[src/rtl/pipeline_pkg.sv]
// Shared fetch-stage definitions: PC FSM encoding, default fetch addresses
// and the word-alignment helper used on every redirect target.
package pipeline_pkg;

    typedef enum logic {
        ST_RUN  = 1'b0,
        ST_HOLD = 1'b1
    } pc_state_t;

    localparam logic [31:0] DEFAULT_RESET_PC   = 32'h0000_0000;
    localparam logic [31:0] DEFAULT_EXC_VECTOR = 32'h8000_0180;
    localparam logic [31:0] ALIGN_MASK         = 32'hFFFF_FFFC;

    function automatic logic [31:0] align_addr(input logic [31:0] addr);
        return addr & ALIGN_MASK;
    endfunction

endpackage

[src/rtl/sat_counter.sv]
// Up-counter that sticks at all-ones instead of wrapping.
module sat_counter #(
    parameter int CNT_W = 16
) (
    input  logic             clk,
    input  logic             rst_n,
    input  logic             i_inc,
    output logic [CNT_W-1:0] o_count
);

    logic [CNT_W-1:0] r_count;

    always_ff @(posedge clk or negedge rst_n) begin
        if (!rst_n) begin
            r_count <= '0;
        end else if (i_inc && (r_count != {CNT_W{1'b1}})) begin
            r_count <= r_count + 1'b1;
        end
    end

    assign o_count = r_count;

endmodule

[src/rtl/pc_control.sv]
// Fetch-stage PC unit: picks the next fetch address from exception, branch,
// jump and sequential sources, and parks a redirect that arrives during a stall.
module pc_control
    import pipeline_pkg::*;
#(
    parameter logic [31:0] RESET_PC   = DEFAULT_RESET_PC,
    parameter logic [31:0] EXC_VECTOR = DEFAULT_EXC_VECTOR,
    parameter int          CNT_W      = 16
) (
    input  logic             clk,
    input  logic             reset,
    input  logic             stall,
    input  logic             branch_hazard,
    input  logic [31:0]      branch_target,
    input  logic             jump,
    input  logic [31:0]      jump_target,
    input  logic             exception,
    output logic [31:0]      pc_out,
    output logic [31:0]      pc_plus4,
    output logic             if_id_flush,
    output logic             id_ex_flush,
    output logic             redirect_pending,
    output logic [CNT_W-1:0] redirect_count
);

    pc_state_t   r_state;
    logic [31:0] r_pc;
    logic [31:0] r_pending_pc;

    pc_state_t   w_next_state;
    logic [31:0] w_next_pc;
    logic [31:0] w_next_pending;
    logic [31:0] w_pc_plus4;
    logic        w_if_id_flush;
    logic        w_id_ex_flush;

    assign w_pc_plus4 = r_pc + 32'd4;

    always_comb begin
        w_next_state   = r_state;
        w_next_pc      = r_pc;
        w_next_pending = r_pending_pc;
        w_if_id_flush  = 1'b0;
        w_id_ex_flush  = 1'b0;
        unique case (r_state)
            ST_RUN: begin
                if (exception) begin
                    w_next_pc     = EXC_VECTOR;
                    w_if_id_flush = 1'b1;
                    w_id_ex_flush = 1'b1;
                end else if (stall) begin
                    // Park the redirect; the flush happens when the stall lifts.
                    if (branch_hazard) begin
                        w_next_pending = align_addr(branch_target);
                        w_next_state   = ST_HOLD;
                    end else if (jump) begin
                        w_next_pending = align_addr(jump_target);
                        w_next_state   = ST_HOLD;
                    end
                end else if (branch_hazard) begin
                    w_next_pc     = align_addr(branch_target);
                    w_if_id_flush = 1'b1;
                end else if (jump) begin
                    w_next_pc     = align_addr(jump_target);
                    w_if_id_flush = 1'b1;
                end else begin
                    w_next_pc = w_pc_plus4;
                end
            end
            ST_HOLD: begin
                if (exception) begin
                    w_next_pc      = EXC_VECTOR;
                    w_next_pending = '0;
                    w_next_state   = ST_RUN;
                    w_if_id_flush  = 1'b1;
                    w_id_ex_flush  = 1'b1;
                end else if (!stall) begin
                    w_next_pc     = align_addr(r_pending_pc);
                    w_next_state  = ST_RUN;
                    w_if_id_flush = 1'b1;
                end
            end
            default: begin
                w_next_state = ST_RUN;
            end
        endcase
    end

    always_ff @(posedge clk or negedge reset) begin
        if (!reset) begin
            r_state      <= ST_RUN;
            r_pc         <= RESET_PC;
            r_pending_pc <= '0;
        end else begin
            r_state      <= w_next_state;
            r_pc         <= w_next_pc;
            r_pending_pc <= w_next_pending;
        end
    end

    // Strobes are gated so an exception seen during reset cannot leak out.
    assign if_id_flush      = reset & w_if_id_flush;
    assign id_ex_flush      = reset & w_id_ex_flush;
    assign redirect_pending = reset & (r_state == ST_HOLD);
    assign pc_out           = r_pc;
    assign pc_plus4         = w_pc_plus4;

    sat_counter #(
        .CNT_W (CNT_W)
    ) u_redirect_cnt (
        .clk     (clk),
        .rst_n   (reset),
        .i_inc   (if_id_flush),
        .o_count (redirect_count)
    );

endmodule

[config.mk]
export PLATFORM = asap7
export DESIGN_NAME = pc_control
export DESIGN_NICKNAME = d
export VERILOG_FILES = /design/src/rtl/pipeline_pkg.sv /design/src/rtl/sat_counter.sv /design/src/rtl/pc_control.sv
export SDC_FILE = /design/constraint.sdc
export NUM_CORES = 1
export LEC_CHECK = 0
export ABC_CLOCK_PERIOD_IN_PS = 809
export BUFFER_PORTS_ARGS = -buffer_cell BUFx2_ASAP7_75t_R
export CAP_MARGIN = 20
export CORE_MARGIN = 0.5
export CORE_UTILIZATION = 50
export CORNER = BC
export DETAILED_ROUTE_END_ITERATION = 8
export GPL_TIMING_DRIVEN = 1
export PLACE_DENSITY = 0.83
export SLEW_MARGIN = 20
export SYNTH_ARGS = -nofsm -noshare
export SYNTH_HDL_FRONTEND = slang
export SYNTH_SLANG_ARGS = --single-unit
[constraint.sdc]
# times in ps, capacitances in fF
create_clock -name clk -period 809 [get_ports clk]
set_clock_uncertainty 20 [all_clocks]
set_input_delay 121.35 -clock clk [delete_from_list [all_inputs] [get_ports clk]]
set_output_delay 121.35 -clock clk [all_outputs]
set_load 1 [all_outputs]
-- Word-level counts from Yosys, hierarchy flattened
Index checks and enable logic that the tools add are counted.
- bits in registers: 81
- input bits: 70
- output and inout bits: 83
- add/sub/neg operators: 2
- equality and inequality tests: 7
- muxes and demuxes: 26
- bitwise operators: 4
- reductions and logical operators: 3
- operators with widths (operator ; count):
    $mux 32 ; 11
    $pmux 32 s2 ; 2
    $add 32x3->32 const B ; 1
    $add 16x1->16 const B ; 1
    $ne 16x16->1 const B ; 1
    $mux 1 ; 11
    $ne 3x3->1 const B ; 3
    $ne 2x2->1 const B ; 3
    $pmux 1 s2 ; 2
    $reduce_and 4->1 ; 1
    $and 1x1->1 ; 3
    $reduce_and 2->1 ; 1
    $logic_and 1x1->1 ; 1
    $not 1->1 ; 1

-- Longest topological paths before layout
Gate-level depths: netlist of run 1.
- depth in word-level cells: 7
- gate-level depth with buffers: 9

-- Cells and area by module
From an unflattened synthesis of run 1, not the netlist that was laid out.
- cells, all modules: 612
- area, all modules: 81.721 µm²
- by module, submodules not included (module ; instances ; cells an instance ; area an instance (µm²) ; seq. area each (µm²)):
    pc_control ; 1 ; 532 ; 69.547 ; 23.124
    sat_counter ; 1 ; 80 ; 12.174 ; 6.065

-- Worst setup path after synthesis of run 1
OpenSTA, ideal clock, no wires.
- path kind: reg2out
- from: register r_pc[2] (netlist: pc_out[2])
- to: output port pc_plus4[22]
- data arrival time: 208.9 ps
- setup slack: 458.7 ps
- stages on the path, launching flop included: 8
- buffers on the path: 2
- cells stage by stage: DFFASRHQNx1 > OR5x1 > BUFx6f > OR4x2 > BUFx6f > OR3x1 > OA21x2 > NOR2x1
- longest elaborated chain between the ends: 1
- ends and longest elaborated chain (what ; line ; source):
    from (decl) ; pc_control.sv:27 ; logic [31:0] r_pc;
    from (signal assigned) ; pc_control.sv:96 ; r_pc <= w_next_pc;
    $add 32x3->32 ; pc_control.sv:37 ; assign w_pc_plus4 = r_pc + 32'd4;
    to (decl) ; pc_control.sv:19 ; output logic [31:0] pc_plus4,
No other way between the ends.

-- Worst setup path after layout of run 1
- from: register r_pc[3] (netlist: pc_out[3])
- to: output port pc_plus4[22]
The elaborated chain is that of the path after synthesis.

==> flow_metrics.env, run 1 <==
export IMPL_vias=6248
export IMPL_cts_setup_buffers=0
export IMPL_use_m2=0.292
export IMPL_clock_path_buffers=2
export IMPL_dieArea_um2=178
export IMPL_power_total_mw=0.395
export IMPL_final_cells=841
export IMPL_cts_root_buf="BUFx4"
export IMPL_worst_pin_slew_ps=207
export IMPL_avgViaCountPerCell=7.43
export IMPL_rsz0062_at_grt="false"
export IMPL_layout_nets=816
export IMPL_seq_area_frac_synth=0.382
export IMPL_grt_max_degree=57
export IMPL_grt_pass1_vias=6015
export IMPL_fmax_ghz=2.23
export IMPL_drt_iter0_drc=167
export IMPL_core_um2=150
export IMPL_drc=0
export IMPL_ctsResizeCount=0
export IMPL_cp_end_kind="primary output"
export IMPL_die_y_um=13.4
export IMPL_p_leak_nw=45.2
export IMPL_hp_class="flip-flop to flip-flop"
export IMPL_final_hold_viol_count=0
export IMPL_antenna_cells=0
export IMPL_busiest_layer="M2"
export IMPL_cts_sinks=77
export IMPL_m4_usage=0.0343
export IMPL_ys_async_sr_fraction=1.00
export IMPL_multi_input_area_um2=40.5
export IMPL_stdcell_area_um2=91.9
export IMPL_dpl_cell_area_um2=89.7
export IMPL_rows=45
export IMPL_placedCellCount=823
export IMPL_ff_latch_area_um2=29.2
export IMPL_clk_pin_slew_ps=18
export IMPL_crit_fanout=10
export IMPL_fin_crit_ps=449
export IMPL_syn_area_um2=76.3
export IMPL_ys_seq_elements=77
export IMPL_syn_to_final_growth_pct=20.4
export IMPL_ys_warn_count=1
export IMPL_avgSynthCellArea_um2=0.139
export IMPL_start_kind="flip-flop"
export IMPL_grt_pass1_wl_um=2930
export IMPL_hold_buffers=0
export IMPL_finalCritPeriodShare=0.556
export IMPL_overflow=0
export IMPL_clk_latency_ps=48
export IMPL_drtAntennaViolNets=0
export IMPL_dp_hpwl_um=1350
export IMPL_io_pins=153
export IMPL_grtUsageTotal=0.130
export IMPL_num_fill_cells=762
export IMPL_cap_violations=0
export IMPL_ir_drop_v=0.00143
export IMPL_drive_gt1_frac=0.401
export IMPL_setup_tns_ps=0
export IMPL_htreeDepth=3
export IMPL_wl_per_cell_um=2.23
export IMPL_firstDrtPassIters=4
export IMPL_routed_wl_um=1870
export IMPL_synth_cells=549
export IMPL_synth_top_flop_cell="DFFASRHQNx1"
export IMPL_status="completed"
export IMPL_grtUsagem3=0.270
export IMPL_start_util=0.510
export IMPL_cts_made_buffers=9
export IMPL_critical_path_arrival_ps=308
export IMPL_setup_viol=0
export IMPL_final_util=0.614
export IMPL_tritoncts="built"
export IMPL_port_buffers=144
export IMPL_slew_viol_final=0
export IMPL_pwr_density_cell_nw_per_um2=4300
export IMPL_slew_headroom=0.353
export IMPL_path_class="flip-flop to primary output"
export IMPL_dieWidth_um=13.4
export IMPL_synth_cell_types=36
export IMPL_worstPathRequired_ps=668
export IMPL_finalWeightedCongestion=0.600
## metal layers
layer | routed length, µm | up-vias
M4 | 260 | 105
M2 | 609 | 3328
M5 | 70 | 0
M1 | - | 2231
M7 | 0 | -
M6 | 0 | 0
M3 | 932 | 584
## cell usage in the layout (no fill, tap or decap)
| master | n |
|---|---|
| AND3x1 | 6 |
| OA222x2 | 6 |
| OR5x1 | 8 |
| OR3x1 | 26 |
| BUFx3 | 4 |
| INVx1 | 67 |
| XOR2x2 | 1 |
| OA22x2 | 1 |
| AOI211x1 | 2 |
| OR3x4 | 3 |
| AO32x1 | 3 |
| INVx4 | 1 |
| DFFASRHQNx1 | 77 |
| NOR2x1 | 12 |
| AO21x1 | 31 |
| BUFx8 | 3 |
| TIELOx1 | 4 |
| XNOR2x1 | 1 |
| AOI22x1 | 2 |
| OR4x1 | 7 |
| AOI21x1 | 24 |
| OAI22x1 | 42 |
| OR2x2 | 9 |
| BUFx4 | 9 |
| BUFx2 | 145 |
| AOI221x1 | 1 |
| AO221x1 | 11 |
| BUFx12 | 1 |
| AND2x2 | 42 |
| OA21x2 | 34 |
| INVx3 | 1 |
| TIEHIx1 | 77 |
| XNOR2x2 | 24 |
| NOR3x1 | 2 |
| OR4x2 | 3 |
| OA211x2 | 11 |
| AO21x2 | 1 |
| NAND2x1 | 22 |
| BUFx6f | 2 |
| OAI21x1 | 25 |
## final cells by class
type                       instances  share of cell area
tie                               81              0.0386
inverter                          67              0.0319
timing repair buffer             150               0.121
multi-input combinational        360               0.441
sequential                        77               0.318
clock buffer                      14              0.0190
clock inverter                     2             0.00175
tap                               90              0.0286
## synth_stat cells (4+ instances only)
cell type	instances	area, µm²
AND2x2	42	3.67
AND3x1	6	0.525
AO21x1	31	2.71
AO221x1	11	1.60
AOI21x1	24	2.80
BUFx2	35	2.55
BUFx6f	4	0.583
DFFASRHQNx1	77	29.2
INVx1	67	2.93
NAND2x1	22	1.92
NOR2x1	12	1.05
OA211x2	11	1.28
OA21x2	34	3.47
OA222x2	6	1.05
OAI21x1	25	2.92
OAI22x1	42	6.12
OR2x2	9	0.787
OR3x1	26	2.27
OR4x1	7	0.714
OR5x1	8	0.933
XNOR2x2	24	3.85
## power by group
group	switching, mW	internal, mW
sequential	0.0242	0.136
clock	0.0509	0.0543
combinational	0.0633	0.0662
total	0.138	0.256
## metrics by stage
stage,hold slack (ps),worst slack [ps]
after floorplan,16.2,459
after global placement,17.5,317
after detailed placement,17.7,314
after CTS,17.8,362
after global routing,18.4,353
final,17.8,360
## cells by family (layout without fill, tap and decap cells)
kind of cell | Yosys count | in the layout | share of synthesized area
DFF | 77 | 77 | 0.382
AOI/OAI and AO/OA | 194 | 194 | 0.307
buffers and inverters | 110 | 233 | 0.0852
xor gates and xnor gates | 26 | 26 | 0.0548
other | 2 | 81 | 0.00115
and+or+nand+nor | 140 | 140 | 0.170
## registers in the layout, summed over array words and instances, names as in the netlist
name                    count
pc_out                     30
u_redirect_cnt.o_count     16
r_state                     1
r_pending_pc               30
## worst paths after layout
check	start	to	slack (ps)	cells after the start
setup / recovery	pc_out[3]	pc_plus4[22]	360	6
hold / removal	r_pending_pc[7]	r_pending_pc[7]	18	1
setup reg to reg	r_state	r_pending_pc[21]	494	5
hold reg to reg	r_pending_pc[7]	r_pending_pc[7]	18	1
max in group asynchronous	reset	r_pending_pc[15]	604	2
min in group asynchronous	reset	u_redirect_cnt.o_count[8]	62	1
## critical path, stage by stage (launching register included)
cell         delay [ps]
DFFASRHQNx1          61
OR5x1                65
OR4x2                52
OR3x1                31
OA21x2               23
NOR2x1                9
BUFx2                15
Power figures use the tool's default switching activity.
==> inputs of run 2 (changes only) <==
ABC_CLOCK_PERIOD_IN_PS = 407   (was 809)
PLACE_DENSITY = 0.86   (was 0.83)
clock period = 407 ps   (was 809 ps; I/O delays follow)
==> run 2 against run 1 <==
Effect of this change:
- final area up 0.63%
- global-route usage up 0.23 points
- sequential share of layout area down 0.20 points
- critical path type unchanged
- largest cell class unchanged
- flip-flop and latch count unchanged
- highest routed layer unchanged
==> flow_metrics.env, run 2 (synthesized netlist as in run 1, its figures left out) <==
export IMPL_setup_ws_ps=41.0
export IMPL_drc=0
export IMPL_port_buffers=144
export IMPL_slew_headroom=0.586
export IMPL_slew_viol_final=0
export IMPL_vias=6299
export IMPL_routed_wl_um=1930
export IMPL_antenna_cells=0
export IMPL_hold_slack_ps=6.83
export IMPL_grt_pass1_wl_um=2970
export IMPL_setup_viol=0
export IMPL_ctsResizeCount=0
export IMPL_syn_to_final_growth_pct=21.1
export IMPL_overflow=0
export IMPL_ir_drop_v=0.00283
export IMPL_drt_m2_wl_um=605
export IMPL_layout_nets=818
export IMPL_cp_end_kind="primary output"
export IMPL_cts_setup_buffers=0
export IMPL_num_fill_cells=719
export IMPL_dieWidth_um=13.4
export IMPL_drive_gt1_frac=0.402
export IMPL_cts_sinks=77
export IMPL_dp_hpwl_um=1390
export IMPL_drtAntennaViolNets=0
export IMPL_worstPathRequired_ps=326
export IMPL_die_y_um=13.4
export IMPL_dr_wl_m3_um=981
export IMPL_start_util=0.510
export IMPL_fin_crit_ps=366
export IMPL_tritoncts="built"
export IMPL_p_leak_nw=45.8
export IMPL_setup_tns_ps=0
export IMPL_grtUsageTotal=0.132
export IMPL_clk_latency_ps=48
export IMPL_path_class="flip-flop to primary output"
export IMPL_clk_pin_slew_ps=18
export IMPL_hold_buffers=0
export IMPL_final_hold_viol_count=0
export IMPL_grt_max_degree=44
export IMPL_clock_path_buffers=2
export IMPL_pwr_density_cell_nw_per_um2=9000
export IMPL_multi_input_area_um2=40.5
export IMPL_cap_violations=0
export IMPL_cts_root_buf="BUFx4"
export IMPL_m4_wirelength_um=273
export IMPL_rows=45
export IMPL_drt_iter0_drc=164
export IMPL_grt_pass1_vias=6093
export IMPL_status="completed"
export IMPL_wl_per_cell_um=2.28
export IMPL_rsz0062_at_grt="false"
export IMPL_critical_path_arrival_ps=285
export IMPL_finalWeightedCongestion=0.609
export IMPL_finalCritPeriodShare=0.899
export IMPL_core_um2=150
export IMPL_dp_slack_ps=97.1
export IMPL_start_kind="flip-flop"
export IMPL_cts_made_buffers=9
export IMPL_avgViaCountPerCell=7.47
export IMPL_fmax_ghz=2.73
export IMPL_worst_pin_slew_ps=133
export IMPL_final_common_cell="BUFx2"
export IMPL_hp_class="input pin to flip-flop"
export IMPL_crit_fanout=8
export IMPL_final_cell_mix="144 x BUFx2, 77 x DFFASRHQNx1, 77 x TIEHIx1"
export IMPL_firstDrtPassIters=4
export IMPL_io_pins=153
export IMPL_htreeDepth=3
export IMPL_dieArea_um2=178
export IMPL_ff_latch_area_um2=29.2
==> run 2: cell types whose count changed in the layout (fill, tap and decap cells not counted) <==
cell | before | now
INVx3 | 1 | 0
BUFx8 | 3 | 2
BUFx2 | 145 | 144
BUFx12 | 1 | 5
INVx4 | 1 | 0
BUFx3 | 4 | 8
BUFx6f | 2 | 0
==> run 2: layout make-up <==
cell class / count / share of cell area
multi-input cells: 360 / 0.438
flip-flops and latches: 77 / 0.316
repair buffers: 152 / 0.121
tie cells: 81 / 0.0383
inverters: 67 / 0.0317
well taps: 90 / 0.0284
clock buffers: 16 / 0.0263
==> run 2: where the power goes <==
| part | switching (mW) | internal [mW] |
|---|---|---|
| combinational | 0.127 | 0.131 |
| sequential | 0.0484 | 0.270 |
| clock | 0.0997 | 0.157 |
==> run 2: worst paths after layout <==
path	cells past startpoint	slack (ps)	start	to
min in group asynchronous	1	11	reset	u_redirect_cnt.o_count[7]
setup reg to reg	6	114	r_state	u_redirect_cnt.o_count[8]
hold reg to reg	1	19	r_pending_pc[12]	r_pending_pc[12]
hold / removal	3	7	jump_target[20]	r_pending_pc[20]
max in group asynchronous	2	257	reset	r_pending_pc[21]
setup / recovery	5	41	pc_out[7]	pc_plus4[26]
==> run 2: worst max-delay path: stages, from the launching register on <==
cell         delay [ps]
DFFASRHQNx1          57
OR4x1                48
OR4x1                54
OR4x2                42
XNOR2x1              18
BUFx2                16
==> run 2: through the flow <==
stage	std cells	utilization	total power, mW	cell area [µm²]
after floorplan	628	-	0.500	79.8
after global placement	827	0.602	0.573	90.0
after detailed placement	827	0.602	0.579	90.0
after CTS	843	0.618	0.830	92.5
after global routing	843	0.618	0.854	92.5
final	843	0.618	0.832	92.5
==> run 2: per-layer routing <==
layer	GRT usage	part of all wire
M7	0	0
M2	0.294	0.31
M5	0.0370	0.033
M4	0.0314	0.14
M3	0.280	0.51
M6	0	0
==> inputs of run 3 (changes only) <==
CTS_BUF_LIST = BUFx2_ASAP7_75t_R   (was not set)
==> run 3 against run 2 <==
Effect of this change:
- routed wire length is 0.99% lower
- die area is the same
- hold slack worse by 2.1 ps
- fmax shrank 0.75%
- sequential share of layout area rose by 0.45 points
- core utilization fell by 0.87 points
- via count decreased by 0.49%
- global-route usage shrank 0.084 points
- power down 15%
- count of clock-buffer cells in the layout is 7 lower
- final area down 1.4%
- cell count is 0.12% higher
- critical endpoint unchanged
==> flow_metrics.env, run 3 (synthesized netlist as in run 1, its figures left out) <==
export IMPL_dp_hpwl_um=1390
export IMPL_rows=45
export IMPL_io_pins=153
export IMPL_dieWidth_um=13.4
export IMPL_layout_nets=819
export IMPL_cap_violations=0
export IMPL_rsz0062_at_grt="false"
export IMPL_die_y_um=13.4
export IMPL_reg2reg_to="u_redirect_cnt.o_count[8]"
export IMPL_drt_iter0_drc=165
export IMPL_clk_latency_ps=49
export IMPL_final_cell_mix="154 x BUFx2, 77 x DFFASRHQNx1, 77 x TIEHIx1"
export IMPL_hold_depth=3
export IMPL_final_hold_viol_count=0
export IMPL_avgViaCountPerCell=7.43
export IMPL_cp_end_kind="primary output"
export IMPL_htreeDepth=3
export IMPL_start_util=0.510
export IMPL_slew_headroom=0.589
export IMPL_p_leak_nw=44.4
export IMPL_crit_slowest_cell="DFFASRHQNx1"
export IMPL_grt_pass1_vias=6071
export IMPL_setup_ws_ps=38.2
export IMPL_finalWeightedCongestion=0.609
export IMPL_dp_slack_ps=97.1
export IMPL_worstPathRequired_ps=326
export IMPL_ir_drop_v=0.00214
export IMPL_power_total_mw=0.710
export IMPL_antenna_cells=0
export IMPL_final_common_cell="BUFx2"
export IMPL_hold_slack_ps=4.71
export IMPL_cts_setup_buffers=0
export IMPL_grt_pass1_wl_um=2960
export IMPL_core_um2=150
export IMPL_grtUsageTotal=0.131
export IMPL_port_buffers=144
export IMPL_drtAntennaViolNets=0
export IMPL_setup_tns_ps=0
export IMPL_routed_wl_um=1910
export IMPL_tritoncts="built"
export IMPL_crit_chain="OR4x1 > OR4x1 > OR4x2 > XNOR2x1 > BUFx2"
export IMPL_critical_path_arrival_ps=288
export IMPL_dieArea_um2=178
export IMPL_grt_max_degree=44
export IMPL_worst_path_most_repeated_cell="OR4x1"
export IMPL_crit_fanout=8
export IMPL_cp_num_buf_inv=1
export IMPL_critPathMaxStageDelay_ps=59
export IMPL_wl_per_cell_um=2.26
export IMPL_cts_root_buf="BUFx2"
export IMPL_hp_class="input pin to flip-flop"
export IMPL_fmax_ghz=2.71
export IMPL_firstDrtPassIters=4
export IMPL_pwr_density_cell_nw_per_um2=7790
export IMPL_finalCritPeriodShare=0.906
export IMPL_r2r_cells=6
export IMPL_hp_start="jump_target[16]"
export IMPL_cts_made_buffers=9
export IMPL_fin_crit_ps=369
export IMPL_worst_pin_slew_ps=131
export IMPL_drc=0
export IMPL_drive_gt1_frac=0.403
export IMPL_reg2reg_slack_ps=114
export IMPL_cts_sinks=77
export IMPL_slew_viol_final=0
export IMPL_vias=6268
export IMPL_clock_path_buffers=2
export IMPL_setup_viol=0
export IMPL_path_class="flip-flop to primary output"
export IMPL_syn_to_final_growth_pct=19.4
export IMPL_overflow=0
export IMPL_clk_pin_slew_ps=29
export IMPL_crit_family="simple AND/OR/NAND/NOR gates"
export IMPL_worstReg2RegStart="r_state"
export IMPL_whs_endpoint="r_pending_pc[16]"
export IMPL_status="completed"
export IMPL_start_kind="flip-flop"
## run 3: layout make-up
class / count / area, µm²
clock buffers: 9 / 0.656
clock inverters: 7 / 0.408
fillers: 731 / 58.4
inverters: 67 / 2.93
multi-input cells: 360 / 40.5
flip-flops and latches: 77 / 29.2
well taps: 90 / 2.62
tie cells: 81 / 3.54
repair buffers: 153 / 11.3
## run 3: timing repair
action                    CTS  global route
hold buffers                0             1
resized for setup           0             0
hold endpoints to repair    0             1
## run 3: worst reg2reg max path, stage delays in order (launching register included)
cell and delay [ps]:
DFFASRHQNx1 77, INVx1 51, OA21x2 30, OA211x2 23, NAND2x1 19, OR5x1 39
XNOR2x2 22
## run 3: per-stage QoR
step / util / cells / area (µm²)
after floorplan: - / 628 / 79.8
after global placement: 0.602 / 827 / 90.0
after detailed placement: 0.602 / 827 / 90.0
after CTS: 0.609 / 843 / 91.1
after global routing: 0.609 / 844 / 91.2
final: 0.609 / 844 / 91.2
## run 3: how the worst max path moves through the flow
stage          cells past startpoint           end  startpoint
2_1_floorplan                      7  pc_plus4[22]   pc_out[2]
5_1_grt                            5  pc_plus4[26]   pc_out[7]
6_report                           5  pc_plus4[26]   pc_out[7]
4_1_cts                            5  pc_plus4[26]   pc_out[7]
3_5_place_dp                       5  pc_plus4[26]   pc_out[7]
3_3_place_gp                       5  pc_plus4[26]   pc_out[7]
## run 3: layer usage
metal / vias to the layer above / track usage / wire length [µm]
M1: 2237 / - / -
M2: 3327 / 0.293 / 595
M3: 622 / 0.276 / 966
M4: 82 / 0.0312 / 282
M5: 0 / 0.0379 / 62
M6: 0 / 0 / 0
M7: - / 0 / 0
## run 3: power breakdown
group	switching (mW)	internal [mW]
Clock	0.100	0.0352
Sequential	0.0483	0.269
Combinational	0.126	0.131
